<file path="src/rtl/rx_frame.sv">
`default_nettype none
// ============================================================================
// Module   : rx_frame
// Purpose  : RGMII receive framer. Rebuilds bytes from the DDR nibble stream,
//            skips HDR_LEN header bytes, collects CTRL_LEN control bytes and
//            streams the payload with a byte index, then reports per-frame
//            status (length, error, runt, overflow) at frame end.
// Ports    : rxclk      - receive clock, both edges used
//            rst_n      - synchronous active-low reset (rising rxclk)
//            rxctl      - RGMII control (rise: dv, fall: dv ^ er)
//            rxd[3:0]   - RGMII DDR data nibble
//            dout/addr/dout_vld      - payload byte, its index, strobe
//            ctrl/ctrl_vld           - control word (first byte in MSBs), strobe
//            len/frame_err/runt/ovf  - status of last frame, updated with
//            frame_done                one-cycle frame end strobe
// Revision : 1.0 - initial release
// ============================================================================
module rx_frame #(
  parameter int HDR_LEN  = 24,
  parameter int CTRL_LEN = 1,
  parameter int AW       = 14,
  parameter int NIB_SWAP = 0
) (
  input  logic                  rxclk,
  input  logic                  rst_n,
  input  logic                  rxctl,
  input  logic [3:0]            rxd,
  output logic [7:0]            dout,
  output logic                  dout_vld,
  output logic [AW-1:0]         addr,
  output logic [8*CTRL_LEN-1:0] ctrl,
  output logic                  ctrl_vld,
  output logic [AW-1:0]         len,
  output logic                  frame_done,
  output logic                  frame_err,
  output logic                  runt,
  output logic                  ovf
);

  // Counter must reach both the header/control lengths and 2^AW (saturation).
  localparam int HW = $clog2(HDR_LEN + CTRL_LEN + 1);
  localparam int KW = (AW + 1 > HW) ? AW + 1 : HW;
  localparam logic [KW-1:0] PAY_MAX = KW'(1 << AW);
  localparam logic [KW-1:0] LEN_SAT = KW'((1 << AW) - 1);

  typedef enum logic [1:0] {IDLE, HDR, CTRL, DATA} state_t;

  // --------------------------------------------------------------------------
  // Capture pipeline. Deliberately free-running (no reset): after a reset the
  // FSM must observe the real line dv, not a reset-forced zero, before it is
  // allowed to start a new frame.
  // --------------------------------------------------------------------------
  logic [3:0] lo_q, hi_fall_q;
  logic       dv_q, ctl_fall_q;
  logic [7:0] byte_q, byte_d;
  logic       bvld_q, bvld_d;
  logic       ber_q, ber_d;

  always_ff @(negedge rxclk) begin
    hi_fall_q  <= rxd;
    ctl_fall_q <= rxctl;
  end

  always_comb begin
    bvld_d = dv_q;
    ber_d  = dv_q & (dv_q ^ ctl_fall_q);
    byte_d = (NIB_SWAP != 0) ? {lo_q, hi_fall_q} : {hi_fall_q, lo_q};
  end

  always_ff @(posedge rxclk) begin
    lo_q   <= rxd;
    dv_q   <= rxctl;
    byte_q <= byte_d;
    bvld_q <= bvld_d;
    ber_q  <= ber_d;
  end

  // --------------------------------------------------------------------------
  // Control word assembly: earlier control bytes sit in a shift register, the
  // current byte completes the word in its LSBs.
  // --------------------------------------------------------------------------
  logic [8*CTRL_LEN-1:0] ctrl_word;
  logic                  ctrl_byte;

  generate
    if (CTRL_LEN == 1) begin : g_ctrl_single
      logic ctrl_byte_unused;
      assign ctrl_byte_unused = ctrl_byte;
      assign ctrl_word        = byte_q;
    end else begin : g_ctrl_shift
      logic [8*(CTRL_LEN-1)-1:0] shift_q, shift_d;
      always_comb begin
        shift_d = shift_q;
        if (ctrl_byte) shift_d = ctrl_word[8*(CTRL_LEN-1)-1:0];
      end
      always_ff @(posedge rxclk) begin
        shift_q <= shift_d;
      end
      assign ctrl_word = {shift_q, byte_q};
    end
  endgenerate

  // --------------------------------------------------------------------------
  // Frame FSM
  // --------------------------------------------------------------------------
  state_t                state_q, state_d, cur_state;
  logic [KW-1:0]         k_q, k_d, cur_k;
  logic                  err_q, err_d, cur_err;
  logic                  ovfacc_q, ovfacc_d, cur_ovf;
  logic                  wait_low_q, wait_low_d;
  logic [7:0]            dout_q, dout_d;
  logic                  dout_vld_q, dout_vld_d;
  logic [AW-1:0]         addr_q, addr_d;
  logic [8*CTRL_LEN-1:0] ctrl_q, ctrl_d;
  logic                  ctrl_vld_q, ctrl_vld_d;
  logic [AW-1:0]         len_q, len_d;
  logic                  frame_done_q, frame_done_d;
  logic                  frame_err_q, frame_err_d;
  logic                  runt_q, runt_d;
  logic                  ovf_q, ovf_d;

  always_comb begin
    state_d      = state_q;
    k_d          = k_q;
    err_d        = err_q;
    ovfacc_d     = ovfacc_q;
    wait_low_d   = wait_low_q;
    dout_d       = dout_q;
    dout_vld_d   = 1'b0;
    addr_d       = addr_q;
    ctrl_d       = ctrl_q;
    ctrl_vld_d   = 1'b0;
    len_d        = len_q;
    frame_done_d = 1'b0;
    frame_err_d  = frame_err_q;
    runt_d       = runt_q;
    ovf_d        = ovf_q;
    ctrl_byte    = 1'b0;

    // The first byte of a frame is handled as if already in HDR (or CTRL when
    // there is no header), with fresh counters and status.
    cur_state = state_q;
    cur_k     = k_q;
    cur_err   = err_q | ber_q;
    cur_ovf   = ovfacc_q;
    if (state_q == IDLE) begin
      cur_state = (HDR_LEN == 0) ? CTRL : HDR;
      cur_k     = '0;
      cur_err   = ber_q;
      cur_ovf   = 1'b0;
    end

    if (!bvld_q) begin
      wait_low_d = 1'b0;
      if (state_q != IDLE) begin
        frame_done_d = 1'b1;
        frame_err_d  = err_q;
        runt_d       = (state_q != DATA);
        ovf_d        = ovfacc_q;
        if (state_q != DATA)     len_d = '0;
        else if (k_q >= LEN_SAT) len_d = LEN_SAT[AW-1:0];
        else                     len_d = k_q[AW-1:0];
        state_d = IDLE;
        k_d     = '0;
      end
    end else if (!(state_q == IDLE && wait_low_q)) begin
      state_d  = cur_state;
      err_d    = cur_err;
      ovfacc_d = cur_ovf;
      k_d      = cur_k + KW'(1);
      case (cur_state)
        HDR: begin
          if (cur_k == KW'(HDR_LEN - 1)) begin
            state_d = CTRL;
            k_d     = '0;
          end
        end
        CTRL: begin
          ctrl_byte = 1'b1;
          if (cur_k == KW'(CTRL_LEN - 1)) begin
            ctrl_d     = ctrl_word;
            ctrl_vld_d = 1'b1;
            state_d    = DATA;
            k_d        = '0;
          end
        end
        DATA: begin
          if (cur_k < PAY_MAX) begin
            dout_d     = byte_q;
            addr_d     = cur_k[AW-1:0];
            dout_vld_d = 1'b1;
          end else begin
            // Beyond the address space: drop the byte, hold the count.
            ovfacc_d = 1'b1;
            k_d      = cur_k;
          end
        end
        default: ;
      endcase
    end
  end

  always_ff @(posedge rxclk) begin
    if (!rst_n) begin
      state_q      <= IDLE;
      k_q          <= '0;
      err_q        <= 1'b0;
      ovfacc_q     <= 1'b0;
      wait_low_q   <= 1'b1;
      dout_q       <= '0;
      dout_vld_q   <= 1'b0;
      addr_q       <= '0;
      ctrl_q       <= '0;
      ctrl_vld_q   <= 1'b0;
      len_q        <= '0;
      frame_done_q <= 1'b0;
      frame_err_q  <= 1'b0;
      runt_q       <= 1'b0;
      ovf_q        <= 1'b0;
    end else begin
      state_q      <= state_d;
      k_q          <= k_d;
      err_q        <= err_d;
      ovfacc_q     <= ovfacc_d;
      wait_low_q   <= wait_low_d;
      dout_q       <= dout_d;
      dout_vld_q   <= dout_vld_d;
      addr_q       <= addr_d;
      ctrl_q       <= ctrl_d;
      ctrl_vld_q   <= ctrl_vld_d;
      len_q        <= len_d;
      frame_done_q <= frame_done_d;
      frame_err_q  <= frame_err_d;
      runt_q       <= runt_d;
      ovf_q        <= ovf_d;
    end
  end

  assign dout       = dout_q;
  assign dout_vld   = dout_vld_q;
  assign addr       = addr_q;
  assign ctrl       = ctrl_q;
  assign ctrl_vld   = ctrl_vld_q;
  assign len        = len_q;
  assign frame_done = frame_done_q;
  assign frame_err  = frame_err_q;
  assign runt       = runt_q;
  assign ovf        = ovf_q;

endmodule
`default_nettype wire
</file>
<file path="config.mk">
export PLATFORM = asap7
export DESIGN_NAME = rx_frame
export DESIGN_NICKNAME = d
export VERILOG_FILES = /design/src/rtl/rx_frame.sv
export SDC_FILE = /design/constraint.sdc
export NUM_CORES = 1
export LEC_CHECK = 0
export ABC_AREA = 1
export BUFFER_PORTS_ARGS = -buffer_cell BUFx2_ASAP7_75t_R
export CORE_MARGIN = 2
export CORE_UTILIZATION = 45
export CORNER = BC
export DETAILED_ROUTE_END_ITERATION = 16
export GPL_TIMING_DRIVEN = 0
export PLACE_DENSITY_LB_ADDON = 0.12
export SLEW_MARGIN = 15
export SYNTH_ARGS = -nofsm -noshare
export SYNTH_HDL_FRONTEND = slang
export SYNTH_SLANG_ARGS = --single-unit
export TNS_END_PERCENT = 10
</file>
<file path="constraint.sdc">
# times in ps, capacitances in fF
create_clock -name rxclk -period 299 [get_ports rxclk]
set_clock_uncertainty 10 [all_clocks]
set_input_delay 29.9 -clock rxclk [delete_from_list [all_inputs] [get_ports rxclk]]
set_output_delay 29.9 -clock rxclk [all_outputs]
set_load 1 [all_outputs]
</file>
# Word-level counts from Yosys, hierarchy flattened
# Index checks and enable logic that the tools add are counted.
# classes
addsub	1
multipliers	0
n_div	0
magnitude_cmp	2
eq_ne	6
shifts	0
mux	24
bitwise_logic	8
reduce_logical	13
# op_table
operator	n
$mux 15	7
$pmux 15 s3	1
$mux 14	2
$add 15x1->15 const B	1
$eq 15x5->1 const B	1
$ge 15x14->1 const B	1
$logic_not 15->1	1
$lt 15x15->1 const B	1
$mux 2	6
$reduce_and 4->1	2
$reduce_or 4->1	2
$mux 1	7
$reduce_and 2->1	3
$not 1->1	5
$eq 2x2->1 const B	2
$ne 2x2->1 const B	2
$pmux 2 s2	1
$reduce_bool 2->1	2
$eq 2x1->1 const B	1
$logic_not 2->1	1
$reduce_or 2->1	1
$and 1x1->1	1
$logic_and 1x1->1	1
$or 1x1->1	1
$xor 1x1->1	1
# totals
regBits	90
latch_bits	0
ramBits	0
romBits	0
inputBits	7
mem_count	0

# Depth between registers and ports, before layout
# Gate-level depths: netlist of the first run.
# depth
depth_word	7
ltp_mapped	11

==> flow_summary.json, run 1 <==
{
  "sequentialPowerShare_pct": 58.4,
  "slew_violations": 0,
  "yosys.area_share.simple_pct": 17.24,
  "die_w_um": 15.56,
  "whs_ps": 3.904,
  "cts_sinks": 90,
  "first_pass_iters": 3,
  "htreeDepth": 3,
  "syn_nets": 491,
  "ys_types": 35,
  "layout-drive-gt1-share_pct": 37.65,
  "core_sq_um": 130.4,
  "period_share_pct": 86.00,
  "gp_congestion": 0.5732,
  "diodes": 0,
  "final_cells": 655,
  "via_count": 4077,
  "cts_root_buffer": "BUFx4",
  "grt_overflow": 0,
  "syn2layout_area_growth_pct": 15.60,
  "finalHoldViolCount": 0,
  "synth_top_area_share_pct": 41.23,
  "critPathSlowestCell": "DFFHQNx1",
  "route.detailed.drc": 0,
  "finalPower_mw": 0.7815,
  "synth_top_area_cell": "DFFHQNx1",
  "m4_length_um": 73,
  "cts_tree": "done",
  "switching_share_pct": 25.07,
  "yosysMostFrequentCell": "INVx1",
  "yosys_most_used_dff": "DFFHQNx1",
  "wl_per_cell_um": 1.887,
  "die_h_um": 15.56,
  "cp_data_required_time_ps": 325,
  "cp_max_fo": 5,
  "drt-m2-wl_um": 535,
  "max_cap_viol_count": 0,
  "clockBufferDepth": 2,
  "clkSlewWorstSetupHoldPaths_ps": 22,
  "grt_setup_unrepaired": "no",
  "power.internal_mw": 0.5855,
  "ctsResizeCount": 0,
  "first_iter_violations": 46,
  "rows": 42,
  "synth-adder-area-share_pct": 0,
  "synth_xor_area_share_pct": 0.8004,
  "worst_pin_slew_ps": 49.54,
  "dieArea_sq_um": 242.0,
  "clk_latency_ps": 50,
  "slowest_delay_ps": 56,
  "totalWireLength_mm": 1.236,
  "p_sw_mw": 0.1959,
  "synth_comb_area_leader": "compound AO/OA/AOI/OAI gates",
  "synth_commonest_cells": "INVx1 (110), DFFHQNx1 (85), OA21x2 (51)",
  "syn_area_sq_um": 60.11,
  "path_class": "flip-flop to flip-flop",
  "grt_pass1_vias": 3878,
  "top_layer": "M5",
  "max-slew-margin-rel_pct": 84.52,
  "pwr_density_cell_nw_per_um2": 11250,
  "status": "complete, no violations",
  "holdCritPathClass": "input pin to flip-flop",
  "grt_max_degree": 16,
  "setup_tns_ps": 0,
  "vdd_drop_max_v": 0.003747,
  "cp_common_cell": "NAND2x1",
  "synthTopCellsByArea": "DFFHQNx1 (41%), OA21x2 (8.7%), INVx1 (8.0%), AO21x1 (5.2%), AOI21x1 (5.0%)",
  "ys_seq_area_share_pct": 43.66,
  "drt-vias-per-instance": 6.224,
  "ant_nets": 0,
  "min_period_ps": 257.1,
  "port_buffers": 55,
  "cp-start-kind": "flip-flop",
  "async_reset_ff_share_pct": 0,
  "nNetsFinal": 573,
  "cp-end-kind": "flip-flop",
  "grt_pass1_wl_mm": 2.000,
  "grt_use_total_pct": 6.504,
  "critPathArrivalTime_ps": 283,
  "pwr-share-clk_pct": 36.4,
  "setup_viol": 0,
  "dp_hpwl_um": 955.4,
  "pin_count": 57,
  "wl_m3_um": 578,
  "initial_core_util_pct": 46.09,
  "cp_cell_sequence": "INVx1 -> NAND2x1 -> NOR2x1 -> NAND2x1 -> NOR2x1 -> NAND2x1 -> XNOR2x2 -> NAND2x1 -> OAI22x1",
  "yosys_warnings": 1,
  "synth-seq-cells": 90,
  "syn_avg_cell_area_sq_um": 0.1242,
  "fmax_mhz": 3889,
  "p_comb_share_pct": 5.2,
  "cts_buffers": 9,
  "total_leakage_power_nw": 45.67,
  "synth_compound_area_share_pct": 27.04,
  "netlist_instances": 484,
  "place_inst": 623
}
[routing by layer]
metal  vias to the layer above  global-route usage (%)
M2                        2174                   14.73
M7                           -                       0
M5                           0                   2.499
M1                        1685                       -
M4                          56                   1.742
M3                         162                   12.68
M6                           0                       0
[critical path: cells and delay by family, from the launching register on]
family                 cells  cell delay [ps]
XOR/XNOR                   1               24
AND/OR/NAND/NOR            6              116
buffers and inverters      1               25
AO/OA/AOI/OAI              1                9
flip-flops                 1               56
[worst paths after layout]
| kind | slack, ps | from | depth (start not counted) | to |
|---|---|---|---|---|
| setup / recovery | 42 | k_q[3]$_SDFFE_PN0P_ | 9 | k_q[11]$_SDFFE_PN0P_ |
| hold / removal | 4 | rxd[2] | 4 | lo_q[2]$_DFF_P_ |
| setup reg to reg | 42 | k_q[3]$_SDFFE_PN0P_ | 9 | k_q[11]$_SDFFE_PN0P_ |
| hold reg to reg | 18 | lo_q[2]$_DFF_P_ | 1 | byte_q[2]$_DFF_P_ |
[power groups by stage]
stage                     logic [mW]  clock network, mW  registers, mW
after floorplan               0.0290                  0          0.473
after global placement        0.0365                  0          0.474
after detailed placement      0.0365                  0          0.474
after CTS                     0.0411              0.290          0.456
after global routing          0.0432              0.303          0.456
final                         0.0410              0.284          0.456
[logic make-up after synthesis]
group	after synthesis
compound gates	152
xor+xnor	3
buf+inv	134
flops	90
simple gates	105
[cell usage in the layout, fill, tap and decap left out, drive strengths merged]
cell      n
AND2     29
AND3      7
AND4      2
AO21     36
AO22      1
AO32      2
AOI21    26
AOI211    2
AOI22     1
BUF     105
DFFHQN   85
DFFLQN    5
INV     116
NAND2    37
NAND3     4
NOR2     18
NOR3      4
OA21     51
OA211    12
OAI21    16
OAI22     5
OR2       1
OR3       1
OR4       2
XNOR2     2
XOR2      1
[final cells by class]
cell class	instances	area [sq um]
repair buffers	71	5.176
inverters	112	4.943
multi-input cells	260	27.10
clock inverters	4	0.4082
well taps	84	2.449
flip-flops and latches	90	26.24
plain buffers	22	1.823
fillers	745	60.94
clock buffers	12	1.341
[timing repair]
item,4_1_cts,5_1_grt
hold buffers,16,0
setup buffers,0,0
hold endpoints to repair,6,0
[registers in the layout, summed over array words and instances, names as in the netlist, 2 cells and up]
| name | cells |
|---|---|
| addr | 14 |
| byte_q | 8 |
| ctrl | 8 |
| dout | 8 |
| hi_fall_q | 4 |
| k_q | 15 |
| len | 14 |
| lo_q | 4 |
| state_q | 2 |
[per-stage QoR]
stage	utilization (%)	area, sq um	setup WS, ps
3_5_place_dp	51.04	66.57	42.56
5_1_grt	53.28	69.49	34.19
2_1_floorplan	-	60.11	65.52
4_1_cts	53.28	69.49	45.41
3_3_place_gp	51.04	66.57	44.09
6_report	53.28	69.49	41.87
(Power assumes the default switching activity.)
==> run 2, diff against run 1 <==
--- a/config.mk
+++ b/config.mk
@@ -8,7 +8,7 @@
 export ABC_AREA = 1
 export BUFFER_PORTS_ARGS = -buffer_cell BUFx2_ASAP7_75t_R
 export CORE_MARGIN = 2
-export CORE_UTILIZATION = 45
+export CORE_UTILIZATION = 58
 export CORNER = BC
 export DETAILED_ROUTE_END_ITERATION = 16
 export GPL_TIMING_DRIVEN = 0
==> run 2 against run 1 <==
  * Setup slack lost 6.9 ps
  * Power shrank 5.5%
  * Register-to-register slack lost 7 ps
  * Highest routed layer is now M6
  * Largest power group unchanged
  * Final area shrank 0.69%
  * First-iteration DRC count grew 89%
  * Cell count shrank 1.2%
  * Sequential share of layout area grew 0.26 points
  * Routed wire length shrank 3.2%
  * Non-clock buffer count grew 2
  * Maximum frequency shrank 2.6%
  * Critical path depth is the same
  * Sequential power is essentially flat
==> flow_summary.json, run 2 (synthesis gave the netlist of run 1 again) <==
{
  "status": "complete, no violations",
  "largest-register": "k_q",
  "grt_use_total_pct": 7.401,
  "drt-vias-per-instance": 6.431,
  "path_class": "flip-flop to flip-flop",
  "gp_congestion": 0.5952,
  "cts_sinks": 90,
  "slew_violations": 0,
  "rows": 37,
  "cp_max_fo": 5,
  "timing.final.ws_setup_ps": 34.93,
  "drt-m2-wl_um": 468,
  "grt_overflow": 0,
  "max_cap_viol_count": 0,
  "cts_tree": "done",
  "rr_endpoint": "k_q[11]$_SDFFE_PN0P_",
  "holdCritPathClass": "input pin to flip-flop",
  "max-slew-margin-rel_pct": 84.73,
  "setup_tns_ps": 0,
  "vdd_drop_max_v": 0.003490,
  "ant_nets": 0,
  "layout-drive-gt1-share_pct": 37.87,
  "regToRegSetupSlack_ps": 35,
  "grt_setup_unrepaired": "no",
  "worstSetupStartpoint": "k_q[3]$_SDFFE_PN0P_",
  "wl_per_cell_um": 1.849,
  "cts_buffers": 9,
  "min_period_ps": 264.1,
  "cp_data_required_time_ps": 326,
  "htreeDepth": 3,
  "clkSlewWorstSetupHoldPaths_ps": 33,
  "final_cells": 647,
  "critPathSlowestCell": "DFFHQNx1",
  "setup_viol": 0,
  "initial_core_util_pct": 59.59,
  "dieArea_sq_um": 201.1,
  "final_util_pct": 68.41,
  "grt_pass1_wl_mm": 1.903,
  "die_w_um": 14.18,
  "final_common_cell": "INVx1",
  "finalPower_mw": 0.7387,
  "grt_max_degree": 16,
  "period_share_pct": 88.32,
  "endpoint": "k_q[11]$_SDFFE_PN0P_",
  "largest_reg_flops": 15,
  "port_buffers": 55,
  "route.detailed.drc": 0,
  "total_leakage_power_nw": 45.36,
  "dp_hpwl_um": 928.1,
  "first_pass_iters": 4,
  "fillers": 580,
  "cp_cell_sequence": "INVx1 -> NAND2x1 -> NOR2x1 -> NAND2x1 -> NOR2x1 -> NAND2x1 -> XNOR2x2 -> NAND2x1 -> OAI22x1",
  "m4_length_um": 106,
  "totalWireLength_mm": 1.196,
  "r2r-start": "k_q[3]$_SDFFE_PN0P_",
  "worstRegToRegCells": 9,
  "pwr_density_cell_nw_per_um2": 10700,
  "nNetsFinal": 575,
  "ctsResizeCount": 0,
  "cp-end-kind": "flip-flop",
  "cts_root_buffer": "BUFx2",
  "place_inst": 613,
  "dpl_worst_slack_ps": 40.57,
  "worst_pin_slew_ps": 48.86,
  "pin_count": 57,
  "die_h_um": 14.18,
  "fmax_mhz": 3787,
  "syn2layout_area_growth_pct": 14.80,
  "slowest_delay_ps": 58,
  "clk_latency_ps": 50,
  "via_count": 4161,
  "most-common-layout-cells": "INVx1 (110), BUFx2 (99), DFFHQNx1 (85)",
  "grt_pass1_vias": 3934,
  "finalHoldViolCount": 0,
  "diodes": 0,
  "hp-start": "rxd[3]",
  "first_iter_violations": 87,
  "cp-start-kind": "flip-flop",
  "critPathArrivalTime_ps": 291,
  "core_sq_um": 100.9,
  "clockBufferDepth": 2,
  "cp_common_cell": "NAND2x1",
  "wl_m3_um": 581
}
[run 2: area by class of cell]
type | count | area [sq um] | share of cell area [%]
multi-input cells | 260 | 27.10 | 39.28
flip-flops and latches | 90 | 26.24 | 38.03
repair buffers | 73 | 5.322 | 7.712
inverters | 112 | 4.943 | 7.162
well taps | 74 | 2.158 | 3.127
plain buffers | 22 | 1.823 | 2.641
clock buffers | 12 | 1.006 | 1.458
clock inverters | 4 | 0.4082 | 0.5916
[run 2: critical path, delay by kind of cell, from the launching register on]
family          cells  cell delay [ps]
simple gates        6              119
flops               1               58
buf+inv             1               26
xor+xnor            1               24
compound gates      1               10
[run 2: per-layer routing]
metal | up-vias | GRT usage [%] | share of wire [%]
M1 | 1689 | - | -
M2 | 2209 | 16.06 | 39
M3 | 212 | 15.34 | 49
M4 | 49 | 2.154 | 8.9
M5 | 2 | 2.308 | 3.1
M6 | 0 | 0 | 0.084
M7 | - | 0 | 0
[run 2: power breakdown]
group          switching (mW)  internal, mW
sequential            0.00293         0.454
combinational          0.0264        0.0150
clock                   0.164        0.0765
total                   0.193         0.545
[run 2: worst min-delay path by stage]
stage	to	cells after the start	slack, ps
final	lo_q[3]$_DFF_P_	4	4
after floorplan	bvld_d$_DFF_P_	0	11
after detailed placement	byte_q[2]$_DFF_P_	1	19
after global placement	byte_q[0]$_DFF_P_	1	18
after CTS	lo_q[2]$_DFF_P_	4	2
after global routing	lo_q[3]$_DFF_P_	4	0.3
[run 2: what timing repair did]
action                                 in CTS  in global routing
endpoints found under the hold margin       7                  2
hold buffers                               16                  2
setup buffers                               0                  0
[run 2: through the flow]
stage	hold slack (ps)	area [sq um]
final	3.797	69.01
after global routing	0.2703	69.01
after CTS	1.621	68.86
after detailed placement	19.03	66.28
after global placement	18.32	66.28
after floorplan	10.70	60.11
